## config.mk

```make
export PLATFORM = ihp-sg13g2
export DESIGN_NAME = button_events
export DESIGN_NICKNAME = d
export VERILOG_FILES = /design/src/rtl/button_events.sv
export SDC_FILE = /design/constraint.sdc
export NUM_CORES = 1
export LEC_CHECK = 0
export BUFFER_PORTS_ARGS = -buffer_cell sg13g2_buf_2
export CAP_MARGIN = 5
export CELL_PAD_IN_SITES_DETAIL_PLACEMENT = 1
export CELL_PAD_IN_SITES_GLOBAL_PLACEMENT = 2
export CORE_UTILIZATION = 25
export CTS_BUF_LIST = sg13g2_buf_8 sg13g2_buf_16
export DETAILED_ROUTE_END_ITERATION = 6
export PLACE_DENSITY_LB_ADDON = 0.25
export SYNTH_ARGS = -nofsm -noshare
export SYNTH_HDL_FRONTEND = slang
export SYNTH_SLANG_ARGS = --single-unit
```

## constraint.sdc

```tcl
create_clock -name clk -period 1.3 [get_ports clk]
set_input_delay 0.39 -clock clk [delete_from_list [all_inputs] [get_ports clk]]
set_output_delay 0.39 -clock clk [all_outputs]
set_load 0.01 [all_outputs]
```

## src/rtl/button_events.sv

```systemverilog
// Press/release/short/long/auto-repeat event generator for a debounced button.
// The debounced level is resynchronised into clk, then timed in prescaled ticks.
module button_events #(
    parameter int TICK_DIV     = 1000,
    parameter int LONG_TICKS   = 500,
    parameter int REPEAT_TICKS = 100,
    parameter int CNT_W        = 16
) (
    input  logic             clk,
    input  logic             reset,
    input  logic             debounced,
    output logic             held,
    output logic             press_pulse,
    output logic             release_pulse,
    output logic             short_press,
    output logic             long_press,
    output logic             repeat_pulse,
    output logic [CNT_W-1:0] hold_ticks
);

    localparam int PW = (TICK_DIV > 1) ? $clog2(TICK_DIV) : 1;
    localparam int RW = (REPEAT_TICKS > 1) ? $clog2(REPEAT_TICKS) : 1;

    localparam logic [PW-1:0]    PRESC_LAST = PW'(TICK_DIV - 1);
    localparam logic [RW-1:0]    RPT_LAST   = RW'(REPEAT_TICKS - 1);
    localparam logic [CNT_W-1:0] LONG_M1    = CNT_W'(LONG_TICKS - 1);
    localparam logic [CNT_W-1:0] HOLD_MAX   = {CNT_W{1'b1}};

    typedef enum logic [1:0] {
        IDLE    = 2'd0,
        PRESSED = 2'd1,
        LONG    = 2'd2
    } state_t;

    state_t           state_q, state_d;
    logic             sync1_q, sync2_q;
    logic             press_q, press_d;
    logic             release_q, release_d;
    logic             short_q, short_d;
    logic             long_q, long_d;
    logic             repeat_q, repeat_d;
    logic [PW-1:0]    presc_q, presc_d;
    logic [RW-1:0]    rpt_q, rpt_d;
    logic [CNT_W-1:0] hold_q, hold_d;

    logic rise, fall, tick;

    // Edges are detected one stage early so the strobes land with the first
    // cycle of the new held level.
    assign rise = sync1_q & ~sync2_q;
    assign fall = ~sync1_q & sync2_q;
    // No tick in the press cycle itself, so TICK_DIV=1 still ticks first at P+1.
    assign tick = sync2_q & (presc_q == PRESC_LAST) & ~press_q;

    always_ff @(posedge clk) begin
        if (reset) begin
            state_q   <= IDLE;
            sync1_q   <= 1'b0;
            sync2_q   <= 1'b0;
            press_q   <= 1'b0;
            release_q <= 1'b0;
            short_q   <= 1'b0;
            long_q    <= 1'b0;
            repeat_q  <= 1'b0;
            presc_q   <= '0;
            rpt_q     <= '0;
            hold_q    <= '0;
        end else begin
            state_q   <= state_d;
            sync1_q   <= debounced;
            sync2_q   <= sync1_q;
            press_q   <= press_d;
            release_q <= release_d;
            short_q   <= short_d;
            long_q    <= long_d;
            repeat_q  <= repeat_d;
            presc_q   <= presc_d;
            rpt_q     <= rpt_d;
            hold_q    <= hold_d;
        end
    end

    always_comb begin
        state_d   = state_q;
        press_d   = rise;
        release_d = fall;
        short_d   = fall & (state_q != LONG);
        long_d    = 1'b0;
        repeat_d  = 1'b0;
        presc_d   = presc_q;
        rpt_d     = rpt_q;
        hold_d    = hold_q;

        case (state_q)
            IDLE: begin
                if (press_q) state_d = PRESSED;
            end
            PRESSED: begin
                if (!sync2_q) begin
                    state_d = IDLE;
                end else if (tick && hold_q == LONG_M1) begin
                    state_d = LONG;
                    long_d  = 1'b1;
                end
            end
            LONG: begin
                if (!sync2_q) state_d = IDLE;
            end
            default: state_d = IDLE;
        endcase

        if (!sync2_q || press_q) begin
            presc_d = '0;
        end else if (presc_q == PRESC_LAST) begin
            presc_d = '0;
        end else begin
            presc_d = presc_q + 1'b1;
        end

        if (rise) begin
            hold_d = '0;
        end else if (tick && hold_q != HOLD_MAX) begin
            hold_d = hold_q + 1'b1;
        end

        // Repeat cadence runs on its own counter so it survives hold_ticks saturation.
        if (state_q != LONG) begin
            rpt_d = '0;
        end else if (tick) begin
            if (rpt_q == RPT_LAST) begin
                rpt_d    = '0;
                repeat_d = 1'b1;
            end else begin
                rpt_d = rpt_q + 1'b1;
            end
        end
    end

    assign held          = sync2_q;
    assign press_pulse   = press_q;
    assign release_pulse = release_q;
    assign short_press   = short_q;
    assign long_press    = long_q;
    assign repeat_pulse  = repeat_q;
    assign hold_ticks    = hold_q;

endmodule

```

; Word-level counts from Yosys, hierarchy flattened
; Cells that the tools add are included.
[totals]
regBits = 42
inputBits = 3
output_inout_bits = 22
word_cells = 53
[classes]
addsub = 3
eq_ne = 10
n_mux = 8
bitwise = 10
n_reduce_logical = 11
[ops]
columns = op, count
row1 = "adder 16 x 1 -> 16 bit, second input constant", 1
row2 = "== test 16 x 9 -> 1 bit, second input constant", 1
row3 = "inequality test 16 bit, second input constant", 1
row4 = "adder 10 x 1 -> 10 bit, second input constant", 1
row5 = "== test 10 bit, second input constant", 1
row6 = OR reduction 3 bit, 3
row7 = two-way mux 2 bit, 4
row8 = "adder 7 x 1 -> 7 bit, second input constant", 1
row9 = "== test 7 bit, second input constant", 1
row10 = two-way mux 7 bit, 1
row11 = "inequality test 2 bit, second input constant", 3
row12 = case mux 2 bit (3 select lines), 1
row13 = bitwise AND 1 bit, 5
row14 = NOT 1 bit, 5
row15 = OR reduction 2 bit, 2
row16 = "inequality test 3 bit, second input constant", 1
row17 = AND reduction 3 bit, 1
row18 = "== test 2 x 1 -> 1 bit, second input constant", 1
row19 = "== test 2 bit, second input constant", 1
row20 = logical AND 1 bit, 2
row21 = zero test 2 bit, 1
row22 = two-way mux 1 bit, 2
row23 = zero test 1 bit, 1
row24 = logical OR 1 bit, 1

; Longest topological paths before layout
; Gate-level depths: netlist of run 1.
[depth]
depth_word = 7
mapped_depth = 7
mapped_depth_nobuf = 5

; Worst setup path after synthesis of run 1
; Ideal clock, no wire load.
[synth_path]
kind = reg-to-reg
from = reg hold_q[6], in the netlist hold_ticks[6]
to = reg hold_q[6], in the netlist hold_ticks[6]
setup_ns = 0.129
arrival_ns = 1.152
t_required_ns = 1.171
slack_ns = 0.019
stages_incl_launch_ff = 7
n_path_buf = 1
synth_period_minus_slack_ns = 1.281
path_cell_list = dfrbpq_1 > and4_2 > nand4_1 > nor3_2 > buf_8 > or3_2 > a21oi_2
[synth_between]
elab_chain_len = 2
word_cells_on_any_way = 3
classes_between = add/sub (1) / eq/ne (1) / reduce/logical (1)
[synth_lines]
columns = element, line
row1 = start: declaration, 44  ; logic [CNT_W-1:0] hold_q, hold_d;
row2 = start signal: assignment, 79  ; hold_q <= hold_d;
row3 = "parallel branches: the longest is 2 deep, another holds adder 16 x 1 -> 16 bit", n/a
; Several ways; the timed one is not identified.
; A chain may end at the register's enable or synchronous reset.

; Worst setup path in the final report of run 1
[layout_path]
from = reg presc_q[2]
to = reg hold_q[12], in the netlist hold_ticks[12]
[layout_between]
elab_chain_len = 4
[layout_lines]
columns = element, line
row1 = start: declaration, 42  ; logic [PW-1:0] presc_q, presc_d;
row2 = start signal: assignment, 77  ; presc_q <= presc_d;
row3 = == test 10 bit, 53  ; assign tick = sync2_q & (presc_q == PRESC_LAST) & ~press_q;
row4 = bitwise AND 1 bit (2 in series), 53
row5 = logical AND 1 bit, 122  ; end else if (tick && hold_q != HOLD_MAX) begin
; No other way between the ends.

==> results by group, run 1 <==
Floorplan
  • Site row count: 32
  • Initial standard-cell utilization of the core: 25.7%
  • Die Footprint: 25200 sq um
  • TAP cells: 0
  • Die X-Extent: 159 microns
  • Top-level I/O count: 25
  • CORE AREA: 14900 sq um
  • Y dimension of the die: 159 microns

Critical path
  • Largest fanout on the critical path: 7
  • RR Startpoint: presc_q[2]
  • Critical path class: flip-flop to flip-flop
  • Setup crit start kind: flip-flop
  • Arrival time at the worst endpoint: 1.27 ns
  • Worst setup startpoint: presc_q[2]
  • Required time reported for the critical path endpoint: 1.34 ns
  • Worst Setup End Kind: flip-flop

Place
  • Port bufs: 24
  • Worst setup slack after placement: -0.0153 ns
  • Post-detailed-placement cell area: about 4600 sq um
  • HPWL after detailed placement: 5740 microns
  • Final weighted congestion in routability-driven placement: 0.467

Route
  • Router iterations before antenna repair: 4
  • Mean number of vias per cell: 5.24
  • Vias after detailed routing: 1777
  • Routed length per instance: ~22 microns
  • Drt initial violations: 61
  • Post-detailed-route DRC marker count: 0
  • Final Routed Wirelength: 7400 microns
  • Number of routed nets with antenna violations: 0

Global routing
  • Largest net degree at the start of global routing: 9
  • Via count of the first global-routing pass: 1884
  • GRT overflow: 0
  • Initial antenna violation count: 0
  • GRT Total Usage: under 10%
  • Wire length of the first global-routing pass: 12000 microns

Yosys
  • Compound-Gate Fraction of Synth Area: 8.09%
  • Synth Instances: 217
  • Number of flip-flops and latches in the synthesized netlist: between 40 and 50
  • Syn avg cell area: 17.7 sq um
  • Xor and xnor area share after synthesis: ~6.4%
  • Count of warnings emitted by yosys: 1
  • Portion of the post-synthesis area used by sequential elements: 53.6%
  • Area share of and/or/nand/nor cells after synthesis: 29.1%
  • Synth cell types: 30
  • Dominant combinational cell family by area after synthesis: simple AND/OR/NAND/NOR gates
  • Proportion of synthesized area in mux cells: less than 1%
  • Synthesized area: 3840 sq um

Cells and area
  • Highest-count cells in the layout ignoring fill and taps: 42 x sg13g2_tiehi, 41 x sg13g2_dfrbpq_1, 37 x sg13g2_buf_1, 30 x sg13g2_buf_2, 28 x sg13g2_nor2_1
  • Fin nets: 338
  • Most frequent standard cell in the layout excluding fill and tap cells: sg13g2_tiehi
  • Layout overhead on the synthesized area: 30.3%
  • Total inserted antenna cells: 0
  • Fill count: 1087
  • Final std cell area, no fill: 5000 sq um
  • Share of layout cells above drive strength 1: just under 20%

Run
  • Max-cap violation count: 0

STA
  • Pins over their slew limit: 0
  • Clock period minus final worst setup slack: between 1 and 1.5 ns
  • Worst Hold Slack: 0.291 ns
  • Post-route setup slack: between 0.07 and 0.08 ns
  • Final worst clock skew: 0.00324 ns
  • Final cycle utilization of the critical path: a little over nine tenths
  • Max-slew headroom at the worst pin: approximately 90%
  • Number of endpoints with negative hold slack in the final report: 0
  • Pins over their fanout limit: 0
  • Transition time of the tightest slew-check pin: around 0.26 ns
  • Max Freq: approximately 800 MHz
  • Setup violation total in the final timing report: 0
  • Setup repair after global routing missed its margin: true

Power
  • Leakage component of the power: 611 nW
  • Reported net switching power: 0.000392 W
  • Combinational share of power: 1.7%
  • Sequential share of power: 65.5%
  • Fraction of power spent switching nets: 14.6%
  • PwrDens: 537 nW/um^2
  • Worst IR drop on VDD: 6.89 mV
  • Share of total power in the clock network: 32.7%
  • Internal power of the cells: roughly 0.0023 W

Outcome
  • Outcome: finished, final reports clean

CTS
  • Clock net sink count: 42
  • Num CTS Buffers: 9
  • CTS H-tree lvls: 3
  • Number of buffers inserted by hold repair at cts: 0
  • Clock latency on the worst-skew pair: roughly 0.17 ns
  • Clock slew at the register clock pins of the worst setup and hold paths: 0.03 ns
  • Clock tree from TritonCTS: done
  • Worst-case clock buffer depth: 2
  • Buffer cell driving the clock tree root: sg13g2_buf_8

Min path
  • HP Class: flip-flop to flip-flop
  • Origin of the worst min-delay path: state_q[1]
[worst max-delay path, cell delays in order, from the launching register on]
cell and delay (ns):
sg13g2_dfrbpq_1 0.20, sg13g2_nand3_1 0.09, sg13g2_buf_4 0.11, sg13g2_or3_1 0.20, sg13g2_or4_1 0.28, sg13g2_or3_1 0.15, sg13g2_a21oi_1 0.07
[path summary, 6_finish.rpt]
kind,depth (start not counted),endpoint,slack (ns)
worst max-delay path,6,hold_ticks[12],0.07
worst min-delay path,1,long_press,0.29
worst max register to register,6,hold_ticks[12],0.07
worst min register to register,1,long_press,0.29
[what timing repair did]
action / CTS / global route
setup buffers: 1 / 9
endpoints found under the setup margin: 8 / 21
pin swaps: 2 / 7
resized for setup: 1 / 13
[stage by stage]
stage / instances / setup TNS [ns] / total power, W / utilization (%)
finish: 339 / 0 / 0.00269 / 33.5
global route: 339 / -0.0258 / 0.00278 / 33.5
CTS: 330 / 0 / 0.00272 / 32.6
detailed placement: 314 / -0.0583 / 0.00182 / 30.8
global placement: 314 / 0 / 0.00182 / 30.8
floorplan: 258 / 0 / 0.00181 / -
[cell usage after synthesis]
library cell	number	area share [%]
sg13g2_or3_1	5	1.7
sg13g2_buf_1	4	0.76
sg13g2_or3_2	7	2.6
sg13g2_nor2_1	28	5.3
sg13g2_dfrbpq_1	42	54
sg13g2_mux2_1	1	0.47
sg13g2_nor3_1	7	1.7
sg13g2_nand2_1	13	2.5
sg13g2_a21oi_1	9	2.1
sg13g2_xor2_1	8	3.0
sg13g2_nor4_1	8	2.3
sg13g2_xnor2_1	9	3.4
sg13g2_nor2b_1	5	1.2
sg13g2_buf_8	1	0.61
sg13g2_or4_1	2	0.76
sg13g2_tiehi	1	0.19
sg13g2_or2_1	1	0.24
sg13g2_inv_1	5	0.71
sg13g2_nor4_2	1	0.57
sg13g2_nor3_2	2	0.85
sg13g2_nand2b_1	7	1.7
sg13g2_and2_1	5	1.2
sg13g2_and3_1	2	0.66
sg13g2_nand3_1	12	2.8
sg13g2_a21o_1	2	0.66
sg13g2_and4_2	1	0.43
sg13g2_o21ai_1	16	3.8
sg13g2_a21oi_2	4	1.5
sg13g2_nand4_1	7	2.0
sg13g2_and4_1	2	0.76
[power by group through the flow]
stage                     Sequential, W  Combinational, W  Clock (W)
after floorplan                 0.00178         0.0000284          0
after global placement          0.00178         0.0000452          0
after detailed placement        0.00178         0.0000450          0
after CTS                       0.00176         0.0000451   0.000919
after global routing            0.00176         0.0000536   0.000970
final                           0.00176         0.0000461   0.000879
[registers in the layout, summed over array words and instances (netlist names)]
name and flops:
held 1, hold_ticks 16, long_press 1, presc_q 10
press_pulse 1, release_pulse 1, repeat_pulse 1, rpt_q 7
short_press 1, state_q 2, sync1_q 1
[routing by layer]
metal   vias to the layer above  wire length (microns)  share of wire (%)  GRT usage [%]
Metal3                       15                   3210                 43           6.70
Metal5                        -                      5              0.068              0
Metal4                        2                     45               0.61              0
Metal2                      767                   4140                 56           10.4
Metal1                      993                      -                  -              -
[cell families after synthesis]
logic type / count (synthesis)
and+or+nand+nor: 115
DFF: 42
AOI/OAI and AO/OA: 31
xor gates and xnor gates: 17
buffers and inverters: 10
muxes: 1
other: 1
[layout make-up]
cell class                 instances  area, sq um  area share [%]
timing repair buffer              71          617            12.3
tie                               42          305            6.10
clock buffer                       9          212            4.25
clock inverter                     6         32.7           0.653
sequential                        42         2060            41.2
inverter                           5         27.2           0.544
multi-input combinational        164         1750            34.9
No activity file was read; power rests on OpenSTA's default activity.
==> run 2, diff against run 1 <==
- CORE_ASPECT_RATIO: default -> 0.5
- PLACE_DENSITY: default -> 0.53
- PLACE_DENSITY_LB_ADDON: 0.25 -> default
==> results by group, run 2 (same netlist as run 1, synthesis figures left out) <==
Outcome
  • Outcome: finished, final reports clean (unchanged)

STA
  • Final worst clock skew: 0.00200 ns (was 0.00324 ns)
  • Max Freq: 818 MHz (was 815 MHz)
  • Worst Hold Slack: 0.271 ns (was 0.291 ns)
  • Pins over their slew limit: 0 (unchanged)
  • Final cycle utilization of the critical path: 94.0% (was 94.3%)
  • Number of endpoints with negative hold slack in the final report: 0 (unchanged)
  • Final sum of negative setup slack: 0 ns (unchanged)
  • Transition time of the tightest slew-check pin: 0.262 ns (about the same)
  • Setup violation total in the final timing report: 0 (unchanged)
  • Post-route setup slack: 0.0776 ns (was 0.0736 ns)
  • Clock period minus final worst setup slack: 1.22 ns (was 1.23 ns)
  • Pins over their fanout limit: 0 (unchanged)
  • Max-slew headroom at the worst pin: 89.6% (was 89.5%)

Cells and area
  • Fin nets: 339 (was 338)
  • Number of cells in the finished layout apart from fillers: 340 (was 339)
  • Final design utilization: 34.5% (was 33.5%)
  • Highest-count cells in the layout ignoring fill and taps: 42 x sg13g2_tiehi, 40 x sg13g2_dfrbpq_1, 36 x sg13g2_buf_1, 31 x sg13g2_buf_2, 28 x sg13g2_nor2_1 (was 42 x sg13g2_tiehi, 41 x sg13g2_dfrbpq_1, 37 x sg13g2_buf_1, 30 x sg13g2_buf_2, 28 x sg13g2_nor2_1)
  • Flip-flop count of the largest register, all copies and words added: 16 (unchanged)
  • Most frequent standard cell in the layout excluding fill and tap cells: sg13g2_tiehi (unchanged)
  • Share of layout cells above drive strength 1: 20.9% (was 19.8%)
  • Fill count: 1060 (was 1087)
  • Layout overhead on the synthesized area: 30.7% (was 30.3%)
  • Total inserted antenna cells: 0 (unchanged)

Global routing
  • GRT Total Usage: 4.05% (was 4.17%)
  • Initial antenna violation count: 0 (unchanged)
  • Wire length of the first global-routing pass: 11900 microns (was 12000 microns)
  • Most congested layer reported by global routing: Metal2 (unchanged)
  • Largest net degree at the start of global routing: 9 (unchanged)
  • Via count of the first global-routing pass: 1917 (was 1884)
  • Grt Metal4 use: 0% (unchanged)
  • GR Metal2 Demand/Resource: 9.44% (was 10.4%)
  • GRT overflow: 0 (unchanged)
  • Metal3 capacity usage during global routing: 7.02% (was 6.70%)

Route
  • Post-detailed-route DRC marker count: 0 (unchanged)
  • Drt initial violations: 68 (was 61)
  • Router iterations before antenna repair: 4 (unchanged)
  • Final Routed Wirelength: 7440 microns (was 7400 microns)
  • Number of routed nets with antenna violations: 0 (unchanged)
  • Vias after detailed routing: 1767 (was 1777)
  • Routed length per instance: 21.9 microns (was 21.8 microns)
  • Mean number of vias per cell: 5.20 (was 5.24)

Critical path
  • CP cell instances: nand3_1 -> buf_4 -> or3_2 -> or4_1 -> or3_1 -> a21oi_1 (was nand3_1 -> buf_4 -> or3_1 -> or4_1 -> or3_1 -> a21oi_1)
  • Setup crit start kind: flip-flop (unchanged)
  • Dominant delay contributor by cell family on the critical path: simple AND/OR/NAND/NOR gates (unchanged)
  • Crit path buf inv count: 1 (unchanged)
  • RR Startpoint: presc_q[2] (unchanged)
  • Required time reported for the critical path endpoint: 1.35 ns (was 1.34 ns)
  • Reg-to-reg endpoint: hold_ticks[13] (was hold_ticks[12])
  • Critical path class: flip-flop to flip-flop (unchanged)
  • Crit-path slowest cell: sg13g2_or4_1 (unchanged)
  • Largest fanout on the critical path: 6 (was 7)
  • Worst Setup End Kind: flip-flop (unchanged)
  • FF-to-FF path depth: 6 (unchanged)
  • Arrival time at the worst endpoint: 1.27 ns (about the same)
  • Slack of the worst reg-to-reg path: 0.08 ns (was 0.07 ns)
  • Count of cell instances traversed by the critical path: 6 (unchanged)
  • Worst setup startpoint: presc_q[2] (unchanged)
  • Slowest stage delay, CP: 0.27 ns (was 0.28 ns)

CTS
  • Number of buffers inserted by hold repair at cts: 0 (unchanged)
  • Clock net sink count: 42 (unchanged)
  • Worst-case clock buffer depth: 2 (unchanged)
  • Clock latency on the worst-skew pair: 0.18 ns (was 0.17 ns)
  • Num CTS Buffers: 9 (unchanged)
  • Buffer cell driving the clock tree root: sg13g2_buf_8 (unchanged)
  • CTS H-tree lvls: 3 (unchanged)
  • Clock tree from TritonCTS: done (unchanged)
  • Clock slew at the register clock pins of the worst setup and hold paths: 0.03 ns (about the same)

Floorplan
  • Site row count: 22 (was 32)
  • Die X-Extent: 210 microns (was 159 microns)
  • TAP cells: 0 (unchanged)
  • Top-level I/O count: 25 (unchanged)
  • Initial standard-cell utilization of the core: 26.4% (was 25.7%)
  • Y dimension of the die: 123 microns (was 159 microns)
  • Die Footprint: 25800 sq um (was 25200 sq um)
  • CORE AREA: 14500 sq um (was 14900 sq um)

Min path
  • Origin of the worst min-delay path: state_q[1] (unchanged)
  • HP Class: flip-flop to flip-flop (unchanged)
  • Min-Delay Endpoint: long_press (unchanged)
  • Worst hold path stage count: 1 (unchanged)

Power
  • PwrDens: 537 nW/um^2 (about the same)
  • Worst IR drop on VDD: 4.00 mV (was 6.89 mV)
  • Leakage component of the power: 585 nW (was 611 nW)

Place
  • Port bufs: 24 (unchanged)
  • Worst setup slack after placement: 0.0285 ns (was -0.0153 ns)
  • Placed cells: 315 (was 314)
  • Final weighted congestion in routability-driven placement: 0.454 (was 0.467)
  • HPWL after detailed placement: 5820 microns (was 5740 microns)

Run
  • Max-cap violation count: 0 (unchanged)
==> run 2: cell types whose count changed in the layout (fill, tap and decap cells not counted), sizes merged <==
cell,before,now
buf,80,81
==> run 2: how the worst max path moves through the flow <==
stage	end	slack (ns)
2_1_floorplan	hold_ticks[6]	0.02
3_3_place_gp	hold_ticks[11]	0.02
3_5_place_dp	hold_ticks[3]	0.03
4_1_cts	hold_ticks[3]	0.01
5_1_grt	hold_ticks[9]	-0.02
6_report	hold_ticks[13]	0.08
==> run 2: through the flow <==
step                      total power, W  cell area (sq um)
after floorplan                  0.00181               4130
after global placement           0.00182               4610
after detailed placement         0.00182               4610
after CTS                        0.00272               4860
after global routing             0.00278               5020
final                            0.00269               5020
==> run 2: area by class of cell <==
class	instances	area, sq um	share of cell area, %
clock inverters	6	32.7	0.651
multi-input cells	164	1740	34.8
inverters	5	27.2	0.543
flip-flops and latches	42	2060	41.1
tie cells	42	305	6.08
repair buffers	72	633	12.6
clock buffers	9	212	4.23
==> run 2: per-layer routing <==
metal | vias to the layer above | share of wire (%) | wire [microns]
Metal5 | - | 0 | 0
Metal2 | 766 | 53 | 3960
Metal1 | 999 | - | -
Metal4 | 0 | 0.12 | 9
Metal3 | 2 | 47 | 3470
==> run 2: worst register-to-register path: stages, from the launching register on <==
cell and delay, ns:
sg13g2_dfrbpq_2 0.19, sg13g2_nand3_1 0.09, sg13g2_buf_4 0.11, sg13g2_or3_2 0.20, sg13g2_or4_1 0.27, sg13g2_or3_1 0.16, sg13g2_a21oi_1 0.07
==> run 2: where the power goes <==
| part | switching (W) | total [W] | internal (W) |
|---|---|---|---|
| clock network | 0.000366 | 0.000889 | 0.000522 |
| logic | 0.0000325 | 0.0000464 | 0.0000139 |
| registers | 0.00000280 | 0.00176 | 0.00176 |
==> run 2: what timing repair did <==
item / CTS / global route
setup buffers: 0 / 10
gates resized for setup: 0 / 16
setup endpoints to repair: 0 / 25
